<file path="src/rtl/uart_tx_param.sv">
// uart_tx_param: parametrised UART transmitter.
//
// Takes a parallel word and sends it on TX_OUT. A frame is one start bit
// (0), DATA_WIDTH data bits LSB first, an optional parity bit and one or two
// stop bits (1). Every bit lasts Prescale clocks, and a Prescale of 0 counts
// as 1. A new word can be accepted on the last clock of the last stop bit,
// so frames can follow each other with no idle gap.
//
// Ports:
//   CLK          transmitter clock, rising edge
//   RST          synchronous active-low reset
//   Data_Valid   request to send P_DATA
//   P_DATA       word to transmit
//   PAR_EN       1 = append a parity bit
//   PAR_TYP      0 = even parity, 1 = odd parity
//   STOP2        1 = two stop bits
//   Prescale     clocks per serial bit
//   TX_OUT       serial line, idle high
//   busy         high while a frame is on the line
//   Data_Accept  one-cycle pulse after the edge that captured a word
//
// state  | meaning
// IDLE   | line idle high, waiting for Data_Valid
// START  | driving the start bit (0)
// DATA   | driving data bit idx
// PARITY | driving the parity bit
// STOP   | driving stop bit idx (0 or 1)
module uart_tx_param #(
  parameter int DATA_WIDTH     = 8,
  parameter int PRESCALE_WIDTH = 6
) (
  input  logic                      CLK,
  input  logic                      RST,
  input  logic                      Data_Valid,
  input  logic [DATA_WIDTH-1:0]     P_DATA,
  input  logic                      PAR_EN,
  input  logic                      PAR_TYP,
  input  logic                      STOP2,
  input  logic [PRESCALE_WIDTH-1:0] Prescale,
  output logic                      TX_OUT,
  output logic                      busy,
  output logic                      Data_Accept
);

  localparam int IDX_W = (DATA_WIDTH > 1) ? $clog2(DATA_WIDTH) : 1;

  typedef enum logic [2:0] {IDLE, START, DATA, PARITY, STOP} state_t;

  state_t                    state, state_n;
  logic [PRESCALE_WIDTH-1:0] cnt, cnt_n;
  logic [PRESCALE_WIDTH-1:0] presc_q, presc_n, presc_eff;
  logic [IDX_W-1:0]          idx, idx_n;
  logic [DATA_WIDTH-1:0]     data_q, data_n;
  logic                      par_en_q, par_en_n;
  logic                      par_typ_q, par_typ_n;
  logic                      stop2_q, stop2_n;
  logic                      bit_end, last_stop, accept;
  logic                      tx_n, busy_n;

  assign presc_eff = (Prescale == '0) ? PRESCALE_WIDTH'(1) : Prescale;
  assign bit_end   = (cnt == presc_q - PRESCALE_WIDTH'(1));
  // idx counts stop bits too: the last one is index 1 with STOP2, else 0.
  assign last_stop = (state == STOP) && bit_end && (idx == IDX_W'(stop2_q));
  assign accept    = Data_Valid && ((state == IDLE) || last_stop);

  always_comb begin
    state_n   = state;
    cnt_n     = cnt;
    idx_n     = idx;
    data_n    = data_q;
    presc_n   = presc_q;
    par_en_n  = par_en_q;
    par_typ_n = par_typ_q;
    stop2_n   = stop2_q;

    if (accept) begin
      data_n    = P_DATA;
      presc_n   = presc_eff;
      par_en_n  = PAR_EN;
      par_typ_n = PAR_TYP;
      stop2_n   = STOP2;
      state_n   = START;
      cnt_n     = '0;
      idx_n     = '0;
    end else if (state != IDLE) begin
      if (!bit_end) begin
        cnt_n = cnt + PRESCALE_WIDTH'(1);
      end else begin
        cnt_n = '0;
        case (state)
          START: begin
            state_n = DATA;
            idx_n   = '0;
          end
          DATA: begin
            if (idx == IDX_W'(DATA_WIDTH - 1)) begin
              idx_n   = '0;
              state_n = par_en_q ? PARITY : STOP;
            end else begin
              idx_n = idx + IDX_W'(1);
            end
          end
          PARITY: begin
            state_n = STOP;
            idx_n   = '0;
          end
          STOP: begin
            if (last_stop) begin
              state_n = IDLE;
              idx_n   = '0;
            end else begin
              idx_n = idx + IDX_W'(1);
            end
          end
          default: begin
            state_n = IDLE;
            idx_n   = '0;
          end
        endcase
      end
    end

    // Outputs are registered, so the line value is derived from the next
    // state and the next frame registers.
    case (state_n)
      START:   tx_n = 1'b0;
      DATA:    tx_n = data_n[idx_n];
      PARITY:  tx_n = (^data_n) ^ par_typ_n;
      default: tx_n = 1'b1;
    endcase
    busy_n = (state_n != IDLE);
  end

  always_ff @(posedge CLK) begin
    if (!RST) begin
      state       <= IDLE;
      cnt         <= '0;
      idx         <= '0;
      data_q      <= '0;
      presc_q     <= '0;
      par_en_q    <= 1'b0;
      par_typ_q   <= 1'b0;
      stop2_q     <= 1'b0;
      TX_OUT      <= 1'b1;
      busy        <= 1'b0;
      Data_Accept <= 1'b0;
    end else begin
      state       <= state_n;
      cnt         <= cnt_n;
      idx         <= idx_n;
      data_q      <= data_n;
      presc_q     <= presc_n;
      par_en_q    <= par_en_n;
      par_typ_q   <= par_typ_n;
      stop2_q     <= stop2_n;
      TX_OUT      <= tx_n;
      busy        <= busy_n;
      Data_Accept <= accept;
    end
  end

endmodule

</file>
<file path="config.mk">
export PLATFORM = ihp-sg13g2
export DESIGN_NAME = uart_tx_param
export DESIGN_NICKNAME = d
export VERILOG_FILES = /design/src/rtl/uart_tx_param.sv
export SDC_FILE = /design/constraint.sdc
export NUM_CORES = 1
export LEC_CHECK = 0
export BUFFER_PORTS_ARGS = -buffer_cell sg13g2_buf_2
export CELL_PAD_IN_SITES_DETAIL_PLACEMENT = 1
export CELL_PAD_IN_SITES_GLOBAL_PLACEMENT = 1
export CORE_MARGIN = 30
export CORE_UTILIZATION = 45
export CTS_BUF_LIST = sg13g2_buf_4 sg13g2_buf_8 sg13g2_buf_16
export CTS_CLUSTER_SIZE = 5
export DETAILED_ROUTE_END_ITERATION = 12
export GPL_ROUTABILITY_DRIVEN = 0
export PLACE_DENSITY_LB_ADDON = 0.3
export SLEW_MARGIN = 15
export SYNTH_ARGS = -nofsm -noshare
export SYNTH_HDL_FRONTEND = slang
export SYNTH_SLANG_ARGS = --single-unit
</file>
<file path="constraint.sdc">
create_clock -name CLK -period 2.2 [get_ports CLK]
set_input_delay 0.22 -clock CLK [delete_from_list [all_inputs] [get_ports CLK]]
set_output_delay 0.22 -clock CLK [all_outputs]
set_load 0.02 [all_outputs]
</file>
<file path="ihp-sg13g2_excerpts/config.mk">
# Excerpt of ihp-sg13g2/config.mk
# A value set with ?= is a default, which the design's own settings replace.
export DONT_USE_CELLS += \
sg13g2_lgcp_1 \
sg13g2_sighold \
sg13g2_slgcp_1 \
sg13g2_dfrbp_2
export CORE_MARGIN ?= 17.5
export PLACE_DENSITY ?= 0.65
export MIN_ROUTING_LAYER    ?= Metal2
export MAX_ROUTING_LAYER    ?= Metal5
</file>
<file path="ihp-sg13g2_excerpts/tech.lef">
# Excerpt of ihp-sg13g2/lef/sg13g2_tech.lef
LAYER Metal1
  TYPE ROUTING ;
  DIRECTION HORIZONTAL ;
  PITCH 0.42 ;
  WIDTH 0.16 ;
END Metal1
LAYER Metal2
  TYPE ROUTING ;
  DIRECTION VERTICAL ;
  PITCH 0.48 ;
  WIDTH 0.20 ;
END Metal2
LAYER Metal3
  TYPE ROUTING ;
  DIRECTION HORIZONTAL ;
  PITCH 0.42 ;
  WIDTH 0.20 ;
END Metal3
LAYER Metal4
  TYPE ROUTING ;
  DIRECTION VERTICAL ;
  PITCH 0.48 ;
  WIDTH 0.20 ;
END Metal4
LAYER Metal5
  TYPE ROUTING ;
  DIRECTION HORIZONTAL ;
  PITCH 0.42 ;
  WIDTH 0.20 ;
END Metal5
# Excerpt of ihp-sg13g2/lef/sg13g2_stdcell.lef
SITE CoreSite
  CLASS CORE ;
  SIZE 0.48 BY 3.78 ;
END CoreSite
</file>
<file path="ihp-sg13g2_excerpts/setRC.tcl">
# Excerpt of ihp-sg13g2/setRC.tcl
# kohm/um and pF/um, for estimates until the routed wires are extracted.
set_layer_rc -layer Metal2 -resistance 2.53519E-03 -capacitance 1.69121E-04
set_layer_rc -layer Metal3 -resistance 1.54329E-03 -capacitance 1.82832E-04
set_layer_rc -layer Metal4 -resistance 6.31424E-04 -capacitance 1.66454E-04
set_layer_rc -layer Metal5 -resistance 6.84051E-04 -capacitance 8.57431E-05
set_wire_rc -signal -resistance 2.07259E-03 -capacitance 1.73072E-04
set_wire_rc -clock -resistance 2.48603E-03 -capacitance 1.44812E-04
</file>
<file path="ihp-sg13g2_excerpts/cells.lib">
/* Excerpt of the cell library that the flow read, with its values unchanged. Cells: for some kinds
   of gate, the type with the most total area after synthesis of run 1. It also covers part of the
   worst setup path after synthesis of run 1. Delay tables are given for some arcs of that path.
   Everything else is left out. */
/* ihp-sg13g2/lib/sg13g2_stdcell_typ_1p20V_25C.lib */
library (sg13g2_stdcell_typ_1p20V_25C) {
  delay_model : table_lookup;
  capacitive_load_unit (1,pf);
  leakage_power_unit : "1pW";
  time_unit : "1ns";
  voltage_unit : "1V";
  nom_temperature : 25;
  nom_voltage : 1.2;
  operating_conditions (sg13g2_stdcell_typ_1p20V_25C) {
    process : 1;
    temperature : 25;
    voltage : 1.2;
  }
  lu_table_template (TIMING_DELAY_7x7ds1) {
    variable_1 : input_net_transition;
    variable_2 : total_output_net_capacitance;
  }
  cell (sg13g2_a21oi_1) {
    area : 9.072;
    cell_leakage_power : 114.477;
    pin (Y) {
      direction : "output";
      function : "!((A1*A2)+B1)";
      max_capacitance : 0.3;
    }
    pin (A1) {
      direction : "input";
      capacitance : 0.00301392;
      rise_capacitance : 0.00298592;
      fall_capacitance : 0.00304192;
    }
    pin (A2) {
      direction : "input";
      capacitance : 0.00304949;
      rise_capacitance : 0.00309582;
      fall_capacitance : 0.00300316;
    }
    pin (B1) {
      direction : "input";
      capacitance : 0.00287829;
      rise_capacitance : 0.0029488;
      fall_capacitance : 0.00280779;
    }
  }
  cell (sg13g2_dfrbpq_1) {
    area : 48.9888;
    cell_leakage_power : 510.516;
    pin (Q) {
      direction : "output";
      function : "IQ";
      max_capacitance : 0.3;
    }
    pin (CLK) {
      direction : "input";
      capacitance : 0.00276968;
      rise_capacitance : 0.00296935;
      fall_capacitance : 0.00253673;
    }
    pin (D) {
      direction : "input";
      capacitance : 0.00141962;
      rise_capacitance : 0.00140953;
      fall_capacitance : 0.00142972;
    }
    pin (RESET_B) {
      direction : "input";
      capacitance : 0.00508666;
      rise_capacitance : 0.00509659;
      fall_capacitance : 0.00507838;
    }
    ff (IQ,IQN) {
      clear : "RESET_B'";
      clocked_on : "CLK";
      next_state : "D";
    }
  }
  cell (sg13g2_o21ai_1) {
    area : 9.072;
    pin (Y) {
      direction : "output";
      function : "!((A1+A2)*B1)";
      max_capacitance : 0.3;
      timing () {
        related_pin : "A2";
        timing_sense : negative_unate;
        timing_type : combinational;
        cell_fall (TIMING_DELAY_7x7ds1) {
          index_1 ("0.0186, 0.0966, 0.174, 0.3294, 0.6408, 1.263, 2.5074");
          index_2 ("0.001, 0.0234, 0.039, 0.0648, 0.108, 0.18, 0.3");
          values ( \
            "0.0393224, 0.133673, 0.19786, 0.304057, 0.481726, 0.777599, 1.27088", \
            "0.0625656, 0.168741, 0.233757, 0.340186, 0.518086, 0.81456, 1.30742", \
            "0.0752713, 0.197652, 0.26575, 0.373535, 0.551716, 0.848064, 1.34173", \
            "0.0903018, 0.244209, 0.320506, 0.435625, 0.617644, 0.914489, 1.40805", \
            "0.105905, 0.314431, 0.408094, 0.540585, 0.739224, 1.04678, 1.54334", \
            "0.119384, 0.412472, 0.536391, 0.703169, 0.938571, 1.28172, 1.80436", \
            "0.127418, 0.532428, 0.707497, 0.935265, 1.23622, 1.65535, 2.25106" \
          );
        }
      }
    }
    pin (A1) {
      direction : "input";
      capacitance : 0.00337155;
      rise_capacitance : 0.00346418;
      fall_capacitance : 0.00327892;
    }
    pin (A2) {
      direction : "input";
      capacitance : 0.0033406;
      rise_capacitance : 0.00352754;
      fall_capacitance : 0.00315366;
    }
    pin (B1) {
      direction : "input";
      capacitance : 0.00320963;
      rise_capacitance : 0.00329962;
      fall_capacitance : 0.00311964;
    }
  }
  cell (sg13g2_or4_1) {
    area : 14.5152;
    pin (X) {
      direction : "output";
      function : "(A+B+C+D)";
      max_capacitance : 0.3;
      timing () {
        related_pin : "B";
        timing_sense : positive_unate;
        timing_type : combinational;
        cell_fall (TIMING_DELAY_7x7ds1) {
          index_1 ("0.0186, 0.0966, 0.174, 0.3294, 0.6408, 1.263, 2.5074");
          index_2 ("0.001, 0.0234, 0.039, 0.0648, 0.108, 0.18, 0.3");
          values ( \
            "0.181325, 0.268258, 0.309495, 0.371542, 0.469797, 0.630878, 0.897487", \
            "0.207851, 0.294941, 0.336359, 0.39829, 0.496781, 0.65741, 0.924235", \
            "0.227657, 0.315357, 0.35701, 0.419156, 0.517663, 0.678368, 0.945088", \
            "0.258387, 0.349032, 0.391333, 0.45422, 0.553224, 0.714335, 0.981001", \
            "0.302247, 0.398725, 0.442148, 0.507058, 0.606433, 0.768389, 1.03559", \
            "0.357029, 0.466293, 0.512459, 0.57855, 0.680087, 0.842298, 1.10993", \
            "0.432133, 0.563084, 0.615348, 0.686853, 0.790873, 0.955316, 1.22272" \
          );
        }
      }
    }
    pin (A) {
      direction : "input";
      capacitance : 0.00258785;
      rise_capacitance : 0.00260102;
      fall_capacitance : 0.00257468;
    }
    pin (B) {
      direction : "input";
      capacitance : 0.00249715;
      rise_capacitance : 0.00253225;
      fall_capacitance : 0.00246206;
    }
    pin (C) {
      direction : "input";
      capacitance : 0.00246439;
      rise_capacitance : 0.00251537;
      fall_capacitance : 0.00241342;
    }
    pin (D) {
      direction : "input";
      capacitance : 0.00238229;
      rise_capacitance : 0.00248657;
      fall_capacitance : 0.00227801;
    }
  }
  cell (sg13g2_xnor2_1) {
    area : 14.5152;
    cell_leakage_power : 194.767;
    pin (Y) {
      direction : "output";
      function : "!(A^B)";
      max_capacitance : 0.3;
    }
    pin (A) {
      direction : "input";
      capacitance : 0.00562179;
      rise_capacitance : 0.00565498;
      fall_capacitance : 0.0055886;
    }
    pin (B) {
      direction : "input";
      capacitance : 0.00508831;
      rise_capacitance : 0.00510961;
      fall_capacitance : 0.00506701;
    }
  }
}
</file>
==> Word-level counts from Yosys, hierarchy flattened <==
Cells that the tools add are included.
{ "totals": {"in_bits": 20, "output_inout_bits": 3, "word_cells": 57, "register_bits": 32} }
{ "op_classes": {"n_eq_ne": 10, "n_addsub": 3, "magnitude_cmp": 1, "reduce_logical": 10, "bitwise_logic": 2, "muxes": 20} }
{ "ops": {"columns": ["operator", "n"], "rows": [
  ["two-way mux 3 bit", 11],
  ["equality test 3 x 2 -> 1 bit, second input constant", 4],
  ["two-way mux 6 bit", 2],
  ["case mux 3 bit (4 select lines)", 1],
  ["two-way mux 8 bit", 1],
  ["parity 8 bit", 1],
  ["adder 6 x 1 -> 6 bit, second input constant", 1],
  ["equality test 3 x 1 -> 1 bit, second input constant", 2],
  ["equality test 3 bit, second input constant", 2],
  ["equality test 6 bit", 1],
  ["zero test 6 bit", 1],
  ["case mux 3 bit (2 select lines)", 1],
  ["nonzero test 3 bit", 2],
  ["subtractor 6 x 1 -> 6 bit, second input constant", 1],
  ["less-than comparator 3 x 4 -> 1 bit, second input constant", 1],
  ["adder 3 x 1 -> 3 bit, second input constant", 1],
  ["binary-select mux 1 bit (select 3 bit)", 1],
  ["equality test 3 x 1 -> 1 bit", 1],
  ["logical AND 1 bit", 3],
  ["zero test 3 bit", 1],
  ["case mux 1 bit (3 select lines)", 1],
  ["two-way mux 1 bit", 2],
  ["OR reduction 2 bit", 1],
  ["logical OR 1 bit", 1],
  ["2 further kinds", 2]
]} }

==> Longest topological paths before layout <==
Gate-level depths: netlist of run 1.
{ "depth": {"word_depth": 12, "ltp_mapped": 12, "depth_no_buf": 10} }

==> Least setup slack after synthesis of run 1 <==
Ideal clock, no wire load.
{ "synth_path": {"kind": "flip-flop to flip-flop", "startpoint": "register presc_q[0]", "endpoint": "register TX_OUT", "required_time_ns": 2.077, "n_path_buf": 1, "synth_period_minus_slack_ns": 1.774, "slack_ns": 0.426, "path_stages_with_launch": 12, "arrival_time_ns": 1.650, "cell_sequence": "dfrbpq_1 > nor4_2 > mux2_1 > or4_1 > a221oi_1 > buf_2 > nand2b_1 > and3_2 > nand4_1 > nand3b_1 > a22oi_1 > o21ai_1"} }
{ "synth_via": {"elab_chain_cells": 12, "elab_cells_between_ends": 26, "cone_classes": "1 x add/sub; 4 x eq/ne; 15 x mux; 1 x bitwise; 5 x reduce/logical"} }
{ "synth_lines": {"columns": ["element", "line", "text"], "rows": [
  ["from (decl)", "51", "logic [PRESCALE_WIDTH-1:0] presc_q, presc_n, presc_eff;"],
  ["from (signal assigned)", "152", "presc_q <= presc_n;"],
  ["subtractor 6 x 1 -> 6 bit (*)", "61", "assign bit_end = (cnt == presc_q - PRESCALE_WIDTH'(1));"],
  ["equality test 6 bit (*)", "61", null],
  ["logical AND 1 bit (2 in series)", "63", "assign last_stop = (state == STOP) && bit_end && (idx == IDX_W'(stop2_q));"],
  ["two-way mux 3 bit", "108", "if (last_stop) begin"],
  ["case mux 3 bit (2 select lines)", "90", "case (state)"],
  ["two-way mux 3 bit", "86", "if (!bit_end) begin"],
  ["two-way mux 3 bit", "85", "end else if (state != IDLE) begin"],
  ["two-way mux 3 bit", "76", "if (accept) begin"],
  ["binary-select mux 1 bit (select 3 bit)", "127", "DATA: tx_n = data_n[idx_n];"],
  ["two-way mux 1 bit (not written as such)", "127", null],
  ["case mux 1 bit (3 select lines) (*)", "125", "case (state_n)"],
  ["to (signal assigned)", "156", "TX_OUT <= tx_n;"],
  ["to (decl)", "40", "output logic TX_OUT,"]
]} }
Every way passes the cells marked *; elsewhere a longest branch is shown, timed or not. The select of a mux whose other input is x is not followed.
A chain may end at the register's enable or synchronous reset.

==> Worst setup path in the final report of run 1 <==
Same ends and word-level chain as after synthesis.

==> Use of the excerpt's cells after synthesis of run 1 <==
{ "synth_cells_by_type": {"columns": ["cell", "n", "area_um2"], "rows": [
  ["dfrbpq_1", 32, 1567.6],
  ["xnor2_1", 18, 261.3],
  ["a21oi_1", 24, 217.7],
  ["o21ai_1", 15, 136.1],
  ["or4_1", 1, 14.5],
  ["other types (25)", 159, 1504.0],
  ["all cells", 249, 3701.2]
]} }

==> Slew, load and delay along the worst setup path after synthesis of run 1 <==
Ideal clock, no wire load.
{ "synth_path_start": {"kind": "flip-flop to flip-flop", "launch_clk_at_ns": 0.0000} }
{ "synth_path_arcs": {"columns": ["cell", "pins", "edges", "in_slew_ns", "load_cap_pF", "cell_delay_ns", "t_out_ns"], "rows": [
  ["dfrbpq_1", "CLK -> Q", "rise -> fall", 0.0000, 0.0200, 0.1919, 0.1919],
  ["nor4_2", "A -> Y", "fall -> rise", 0.0690, 0.0103, 0.1836, 0.3755],
  ["mux2_1", "S -> X", "rise -> fall", 0.1507, 0.0025, 0.1912, 0.5666],
  ["or4_1", "B -> X", "fall -> fall", 0.0346, 0.0030, 0.1945, 0.7612],
  ["a221oi_1", "A1 -> Y", "fall -> rise", 0.0421, 0.0027, 0.1303, 0.8914],
  ["buf_2", "A -> X", "rise -> rise", 0.1047, 0.0258, 0.1347, 1.0261],
  ["nand2b_1", "A_N -> Y", "rise -> rise", 0.0654, 0.0026, 0.0768, 1.1029],
  ["and3_2", "C -> X", "rise -> rise", 0.0323, 0.0129, 0.1533, 1.2562],
  ["nand4_1", "D -> Y", "rise -> fall", 0.0540, 0.0048, 0.1248, 1.3810],
  ["nand3b_1", "A_N -> Y", "fall -> fall", 0.1012, 0.0030, 0.1214, 1.5025],
  ["a22oi_1", "A2 -> Y", "fall -> rise", 0.0564, 0.0035, 0.0909, 1.5934],
  ["o21ai_1", "A2 -> Y", "rise -> fall", 0.0712, 0.0014, 0.0570, 1.6504]
]} }
{ "synth_path_end": {"arrival_time_ns": 1.6504, "required_time_ns": 2.0768, "slack_ns": 0.4265} }

==> flow_summary.json, run 1 <==
{
  "fmaxAchievable_ghz": 0.484,
  "grt-ovfl-total": 0,
  "clock_path_buffers": 2,
  "p_leak_nw": 205,
  "fin_area_um2": 4270,
  "cap_violations": 0,
  "globalRouteTotalUtil": 0.0456,
  "taps": 0,
  "rows": 23,
  "final_cell_mix": "32 x dfrbpq_1, 32 x tiehi, 29 x nand2_1",
  "status": "finished, final reports clean",
  "p_per_area_nw_per_um2": 304,
  "worstSetupStartpointType": "flop",
  "ir_worst_vdd_mv": 3.12,
  "synth-seq-cells": 32,
  "worstSetupPathType": "flop to flop",
  "start_util": 0.472,
  "die_h_um": 151,
  "yosysUniqueCellTypes": 30,
  "grt_pass1_wl_um": 11400,
  "syn_inst": 249,
  "timing.hold.ws_ps": 185,
  "clock_sinks": 32,
  "dr_wl_metal4_um": 72,
  "hold_viol_final": 0,
  "root_buffer": "buf_4",
  "worstPathArrival_ps": 2170,
  "synth_top_cell_area_share": 0.424,
  "core_area_um2": 7850,
  "ant_nets": 0,
  "routedWlPerCell_um": 22.7,
  "viasPerCell": 5.54,
  "portBuffers": 22,
  "cts_resized": 0,
  "finalPower_mw": 1.30,
  "drc": 0,
  "drv_fanout": 0,
  "cts_buffers": 9,
  "placed_area_um2": 4130,
  "cts.htree.levels": 3,
  "slew_viol_final": 0,
  "synth.largest_area_cell": "dfrbpq_1",
  "tightest_slew_ps": 372,
  "mappedNetlistArea_um2": 3700,
  "min_path_type": "input pin to flop",
  "n_fill_cell": 576,
  "nets": 337,
  "antenna_found_initial": 0,
  "die_area_um2": 22700,
  "vias": 1744,
  "avgSynthCellArea_um2": 14.9,
  "cts_tree": "done",
  "cp_data_required_time_ps": 2300,
  "grt_pass1_vias": 1863,
  "io_pins": 23,
  "finalSetupViolations": 0,
  "fin_skew_ps": 6.87,
  "period_share": 0.940,
  "fp.dieW_um": 151,
  "clkTransAtPathRegs_ps": 40,
  "min_period_ps": 2070,
  "syn2layout_area_growth_pct": 15.2,
  "routed_wl_um": 7150,
  "cp_max_fo": 6,
  "synth.yosys.seq_area_share": 0.424,
  "slew_headroom": 0.852,
  "crit_path_end_kind": "flop",
  "yosysWarnings": 1,
  "drtIter0Drc": 103,
  "antennaDiodeCount": 0,
  "firstDrtPassIters": 4,
  "routedLengthmetal2_um": 3960,
  "hpwl_um": 5830,
  "clk_latency_ps": 220,
  "synthFlopType": "dfrbpq_1",
  "setup_tns_ps": 0,
  "grt_max_degree": 9,
  "top_layer_used": "Metal4",
  "drive_gt1_frac": 0.114,
  "synthTopCellsByArea": "dfrbpq_1 42%, xnor2_1 7.1%, a21oi_1 5.9%",
  "wl_metal3_um": 3120
}
[layer usage]
metal   vias up  GRT usage
Metal1      963          -
Metal2      767      0.118
Metal3       14     0.0699
Metal4        0          0
Metal5        -          0
[metrics by stage]
stage	utilization	instances	setup WS, ps
2_1_floorplan	-	280	426
5_1_grt	0.544	315	-26.6
6_report	0.544	315	132
3_3_place_gp	0.526	305	211
4_1_cts	0.543	314	88.6
3_5_place_dp	0.526	305	102
[power breakdown]
part	internal (mW)	switching, mW	total [mW]
Combinational	0.0817	0.0941	0.176
Clock	0.149	0.138	0.287
Sequential	0.819	0.0164	0.835
[registers in the layout, indices dropped and copies added, names as in the netlist]
signal	cells
cnt	6
idx	3
TX_OUT	1
busy	1
presc_q	6
state	3
par_en_q	1
data_q	8
Data_Accept	1
par_typ_q	1
stop2_q	1
[path summary, 6_finish.rpt]
kind | startpoint | to | slack, ps | cells past startpoint
max reg2reg | presc_q[0]$_SDFFE_PN0P_ | TX_OUT$_SDFF_PN1_ | 130 | 11
min reg2reg | par_typ_q$_SDFF_PN0_ | par_typ_q$_SDFF_PN0_ | 310 | 2
min | RST | state[1]$_SDFF_PN0_ | 180 | 2
max | presc_q[0]$_SDFFE_PN0P_ | TX_OUT$_SDFF_PN1_ | 130 | 11
[cell usage after synthesis, types with 5 or more instances]
cell and count:
a21o_1 7, xnor2_1 18, and2_1 6, nand2_1 29, nand3b_1 6, nand2b_1 20, a21oi_1 24, mux2_1 6
o21ai_1 15, nor2b_1 6, dfrbpq_1 32, nand3_1 7, inv_1 11, buf_1 5, nor2_1 23, nor3_1 5
xor2_1 7
[what timing repair did]
action | CTS | global route
hold buffers | 0 | 0
setup buffers | 0 | 1
endpoints found under the setup margin | 0 | 21
[critical path, cell delays in order (launching register included)]
cell and delay [ps]:
dfrbpq_1 230, nor4_2 220, mux2_1 200, or4_1 200, a221oi_1 240, buf_2 150
nand2b_1 70, and3_2 170, nand4_1 150, nand3b_1 140, a22oi_1 110, o21ai_1 70
[cell families after synthesis]
logic type      Yosys count  share of synthesized area
compound gates           53                      0.143
xor+xnor                 25                     0.0980
buf+inv                  20                     0.0397
flops                    32                      0.424
mux                       6                     0.0294
other cells               1                    0.00196
simple gates            112                      0.264
[final cells by class]
class	instances	area, um2	area share
sequential	32	1570	0.368
multi-input combinational	196	1980	0.464
inverter	11	59.9	0.0140
clock buffer	9	131	0.0306
tie	32	232	0.0544
timing repair buffer	35	296	0.0693
Power figures use the tool's default switching activity.
==> run 2, diff against run 1 <==
==> constraint.sdc (replaced) <==
create_clock -name CLK -period 2.4 [get_ports CLK]
set_input_delay 0.24 -clock CLK [delete_from_list [all_inputs] [get_ports CLK]]
set_output_delay 0.24 -clock CLK [all_outputs]
set_load 0.02 [all_outputs]
==> flow_summary.json, run 2 (same netlist as run 1, synthesis figures left out) <==
{
  "tightest_slew_ps": 348,
  "fp.dieW_um": 151,
  "clk_latency_ps": 220,
  "fin_cells": 315,
  "switching_power_mw": 0.227,
  "core_area_um2": 7850,
  "drive_gt1_frac": 0.111,
  "portBuffers": 22,
  "start_util": 0.472,
  "antenna_found_initial": 0,
  "antennaDiodeCount": 0,
  "clock_power_share": 0.220,
  "r2r-start": "presc_q[0]$_SDFFE_PN0P_",
  "ant_nets": 0,
  "hold_viol_final": 0,
  "clock_path_buffers": 2,
  "die_area_um2": 22700,
  "fin_skew_ps": 3.72,
  "dpl.cell_count": 304,
  "p_leak_nw": 206,
  "firstDrtPassIters": 4,
  "grt-ovfl-total": 0,
  "routed_wl_um": 7230,
  "drtIter0Drc": 81,
  "grt_pass1_vias": 1902,
  "worstPathArrival_ps": 2230,
  "drc": 0,
  "r2r-end": "TX_OUT$_SDFF_PN1_",
  "p_per_area_nw_per_um2": 279,
  "clock_sinks": 32,
  "p_int_mw": 0.962,
  "fmaxAchievable_ghz": 0.471,
  "ir_worst_vdd_mv": 2.43,
  "crit_cells": 11,
  "clkTransAtPathRegs_ps": 40,
  "crit_end": "TX_OUT$_SDFF_PN1_",
  "grt_max_degree": 9,
  "syn2layout_area_growth_pct": 15.2,
  "vias": 1765,
  "finalSetupViolations": 0,
  "root_buffer": "buf_4",
  "worstSetupPathType": "flop to flop",
  "cts_tree": "done",
  "slew_headroom": 0.861,
  "status": "finished, final reports clean",
  "power_frac_comb": 0.136,
  "reg2regPathDepth": 11,
  "cts.htree.levels": 3,
  "crit_path_end_kind": "flop",
  "grt_pass1_wl_um": 11500,
  "hold_buffers": 0,
  "r2r_slack_ps": 280,
  "largest-register": "data_q",
  "cp_data_required_time_ps": 2510,
  "timing.hold.ws_ps": 207,
  "swShare": 0.191,
  "taps": 0,
  "globalRouteTotalUtil": 0.0457,
  "slew_viol_final": 0,
  "critPathBufInv": 1,
  "cts_buffers": 9,
  "placed_area_um2": 4120,
  "io_pins": 23,
  "hold_path_depth": 3,
  "cpPeakStageDelay_ps": 250,
  "min_period_ps": 2120,
  "drv_fanout": 0,
  "period_share": 0.884,
  "cp-startpoint": "presc_q[0]$_SDFFE_PN0P_",
  "cap_violations": 0,
  "largest_register_ffs": 8,
  "worstSetupStartpointType": "flop",
  "crit_chain": "nor4_2 -> mux2_1 -> or4_1 -> a221oi_1 -> buf_1 -> nand2b_1 -> and3_2 -> nand4_1 -> nand3b_1 -> a22oi_1 -> o21ai_1",
  "final_cell_mix": "32 x dfrbpq_1, 32 x tiehi, 29 x nand2_1",
  "reg_top3": "data_q: 8 flops, cnt: 6 flops, presc_q: 6 flops",
  "nets": 337,
  "routedWlPerCell_um": 22.9,
  "viasPerCell": 5.60,
  "setup_tns_ps": 0,
  "rows": 23,
  "die_h_um": 151,
  "pwr-share-seq": 0.644,
  "hpwl_um": 5760,
  "rsz0062_at_grt": "no",
  "fin_area_um2": 4260,
  "cp_max_fo": 6,
  "crit_path_top_delay_cell": "a221oi_1",
  "min_path_type": "input pin to flop",
  "crit_family": "simple AND/OR/NAND/NOR gates"
}
[run 2: changes by cell type in the layout (fill, tap and decap cells not counted)]
cell,previous run,this run
buf_1,12,13
buf_2,23,22
[run 2: worst reg2reg max path: stages (launching register included)]
cell,delay [ps]
dfrbpq_1,220
nor4_2,200
mux2_1,200
or4_1,200
a221oi_1,250
buf_1,160
nand2b_1,90
and3_2,170
nand4_1,170
nand3b_1,150
a22oi_1,120
o21ai_1,70
[run 2: metrics by stage]
| step | util | setup WS [ps] | total power, mW |
|---|---|---|---|
| after floorplan | - | 626 | 0.887 |
| after global placement | 0.525 | 351 | 0.928 |
| after detailed placement | 0.525 | 267 | 0.933 |
| after CTS | 0.542 | 244 | 1.20 |
| after global routing | 0.543 | 120 | 1.24 |
| final | 0.543 | 279 | 1.19 |
[run 2: layout make-up]
cell class | instances | area [um2]
Tie cell | 32 | 232
Fill cell | 562 | 3580
Sequential cell | 32 | 1570
Clock buffer | 9 | 131
Timing Repair Buffer | 35 | 294
Multi-Input combinational cell | 196 | 1980
Inverter | 11 | 59.9
[run 2: worst min path at each step]
stage | from | endpoint | slack (ps)
after floorplan | par_typ_q$_SDFF_PN0_ | par_typ_q$_SDFF_PN0_ | 280
after global placement | presc_q[5]$_SDFFE_PN0P_ | presc_q[5]$_SDFFE_PN0P_ | 300
after detailed placement | presc_q[5]$_SDFFE_PN0P_ | presc_q[5]$_SDFFE_PN0P_ | 310
after CTS | PAR_EN | par_en_q$_SDFFE_PN0P_ | 190
after global routing | Prescale[3] | presc_q[3]$_SDFFE_PN0P_ | 190
final | Prescale[3] | presc_q[3]$_SDFFE_PN0P_ | 210
[run 2: routing by layer]
metal / part of all wire / GRT usage / routed length (um) / vias up
Metal4: 0.0077 / 0 / 56 / 0
Metal5: 0 / 0 / 0 / -
Metal2: 0.56 / 0.119 / 4020 / 790
Metal1: - / - / - / 966
Metal3: 0.44 / 0.0698 / 3150 / 9
[run 2: what timing repair did]
item / in CTS / in global routing
setup endpoints to repair: 0 / 3
resized for setup: 0 / 0
hold endpoints to repair: 0 / 0
setup buffers: 0 / 2
[run 2: power by group through the flow]
stage                     sequential, mW  clock (mW)  combinational [mW]
after global placement             0.773           0               0.155
final                              0.766       0.262               0.161
after detailed placement           0.774           0               0.159
after floorplan                    0.771           0               0.116
after global routing               0.768       0.289               0.179
after CTS                          0.766       0.271               0.160
==> run 3, diff against run 2 <==
--- a/config.mk
+++ b/config.mk
@@ -9,7 +9,7 @@
 export CELL_PAD_IN_SITES_DETAIL_PLACEMENT = 1
 export CELL_PAD_IN_SITES_GLOBAL_PLACEMENT = 1
 export CORE_MARGIN = 30
-export CORE_UTILIZATION = 45
+export CORE_UTILIZATION = 50
 export CTS_BUF_LIST = sg13g2_buf_4 sg13g2_buf_8 sg13g2_buf_16
 export CTS_CLUSTER_SIZE = 5
 export DETAILED_ROUTE_END_ITERATION = 12
==> flow_summary.json, run 3 (same netlist as run 1, synthesis figures left out) <==
{
  "status": "finished, final reports clean",
  "die_h_um": 146,
  "min_period_ps": 2140,
  "drv_fanout": 0,
  "nets": 336,
  "globalRouteTotalUtil": 0.0474,
  "tightest_slew_ps": 343,
  "routedWlPerCell_um": 22.7,
  "largest-register": "data_q",
  "cp_data_required_time_ps": 2500,
  "final_cell_mix": "32 x dfrbpq_1, 32 x tiehi, 29 x nand2_1",
  "period_share": 0.893,
  "worstSetupPathType": "flop to flop",
  "hpwl_um": 5740,
  "slew_headroom": 0.863,
  "slew_viol_final": 0,
  "path_common_cell": "buf_1",
  "ir_worst_vdd_mv": 1.93,
  "grt_pass1_vias": 1848,
  "crit_chain": "nor4_2 -> mux2_1 -> or4_1 -> a221oi_1 -> buf_1 -> a21oi_2 -> buf_1 -> buf_1 -> buf_1 -> nand2_1 -> a21oi_1",
  "rows": 22,
  "cts_buffers": 9,
  "cp_max_fo": 8,
  "cts_tree": "done",
  "fp.dieW_um": 146,
  "routedLengthmetal2_um": 4060,
  "ant_nets": 0,
  "hold_buffers": 0,
  "core_area_um2": 7110,
  "post-route-util": 0.599,
  "start_util": 0.521,
  "firstDrtPassIters": 4,
  "antenna_found_initial": 0,
  "portBuffers": 22,
  "fin_cells": 314,
  "drtIter0Drc": 108,
  "drc": 0,
  "taps": 0,
  "antennaDiodeCount": 0,
  "setup_tns_ps": 0,
  "die_area_um2": 21300,
  "cts.htree.levels": 3,
  "placed_area_um2": 4130,
  "wl_metal3_um": 2960,
  "reg_top3": "data_q: 8 flops, cnt: 6 flops, presc_q: 6 flops",
  "fmaxAchievable_ghz": 0.467,
  "crit_path_top_delay_cell": "a221oi_1",
  "clkTransAtPathRegs_ps": 40,
  "dr_wl_metal4_um": 122,
  "viasPerCell": 5.59,
  "cts_resized": 0,
  "timing.hold.ws_ps": 204,
  "fin_skew_ps": 4.02,
  "grt_pass1_wl_um": 11400,
  "grt-ovfl-total": 0,
  "p_per_area_nw_per_um2": 278,
  "root_buffer": "buf_4",
  "cts_setup_buffers": 0,
  "io_pins": 23,
  "worstSetupStartpointType": "flop",
  "cpPeakStageDelay_ps": 300,
  "crit_path_end_kind": "flop",
  "cap_violations": 0,
  "hold_viol_final": 0,
  "finalSetupViolations": 0,
  "syn2layout_area_growth_pct": 15.0,
  "vias": 1755,
  "clock_path_buffers": 2,
  "dpl.cell_count": 305,
  "grt_max_degree": 9,
  "clk_latency_ps": 230,
  "rsz0062_at_grt": "no",
  "worstPathArrival_ps": 2250,
  "clock_sinks": 32,
  "largest_register_ffs": 8,
  "drive_gt1_frac": 0.111,
  "min_path_type": "input pin to flop",
  "fin_area_um2": 4260,
  "p_leak_nw": 159,
  "routed_wl_um": 7140
}
-- run 3: cell count changes in the layout (fill, tap and decap cells not counted), sizes merged --
cell / previous run / this run
buf: 44 / 43
-- run 3: routing by layer --
| metal | track usage | share of wire |
|---|---|---|
| Metal5 | 0 | 0 |
| Metal4 | 0 | 0.017 |
| Metal3 | 0.0712 | 0.41 |
| Metal2 | 0.124 | 0.57 |
-- run 3: layout make-up --
| cell class | instances | area, um2 |
|---|---|---|
| Clock buffer | 9 | 131 |
| Multi-Input combinational cell | 196 | 1980 |
| Sequential cell | 32 | 1570 |
| Timing Repair Buffer | 34 | 287 |
| Tie cell | 32 | 232 |
| Inverter | 11 | 59.9 |
| Fill cell | 520 | 2850 |
-- run 3: path summary, 6_finish.rpt --
| path | startpoint | to | slack [ps] | cells past startpoint |
|---|---|---|---|---|
| max | presc_q[0]$_SDFFE_PN0P_ | presc_q[4]$_SDFFE_PN0P_ | 260 | 11 |
| min | STOP2 | stop2_q$_SDFFE_PN0P_ | 200 | 3 |
| max reg2reg | presc_q[0]$_SDFFE_PN0P_ | presc_q[4]$_SDFFE_PN0P_ | 260 | 11 |
| min reg2reg | par_typ_q$_SDFF_PN0_ | par_typ_q$_SDFF_PN0_ | 320 | 2 |
-- run 3: critical path: cells and delay by family (launching register included) --
kind,cells,cell delay (ps)
buffers and inverters,4,630
multiplexers,1,200
AO/OA/AOI/OAI,3,490
flip-flops,1,230
AND/OR/NAND/NOR,3,460
-- run 3: report_power, final --
part / switching, mW / total (mW) / internal, mW
sequential: 0.0157 / 0.767 / 0.751
combinational: 0.0844 / 0.159 / 0.0746
clock: 0.121 / 0.258 / 0.137
-- run 3: per-stage QoR --
stage	total power, mW	setup slack [ps]
after global routing	1.24	107
after floorplan	0.887	626
after detailed placement	0.932	287
final	1.18	258
after CTS	1.19	266
after global placement	0.927	360
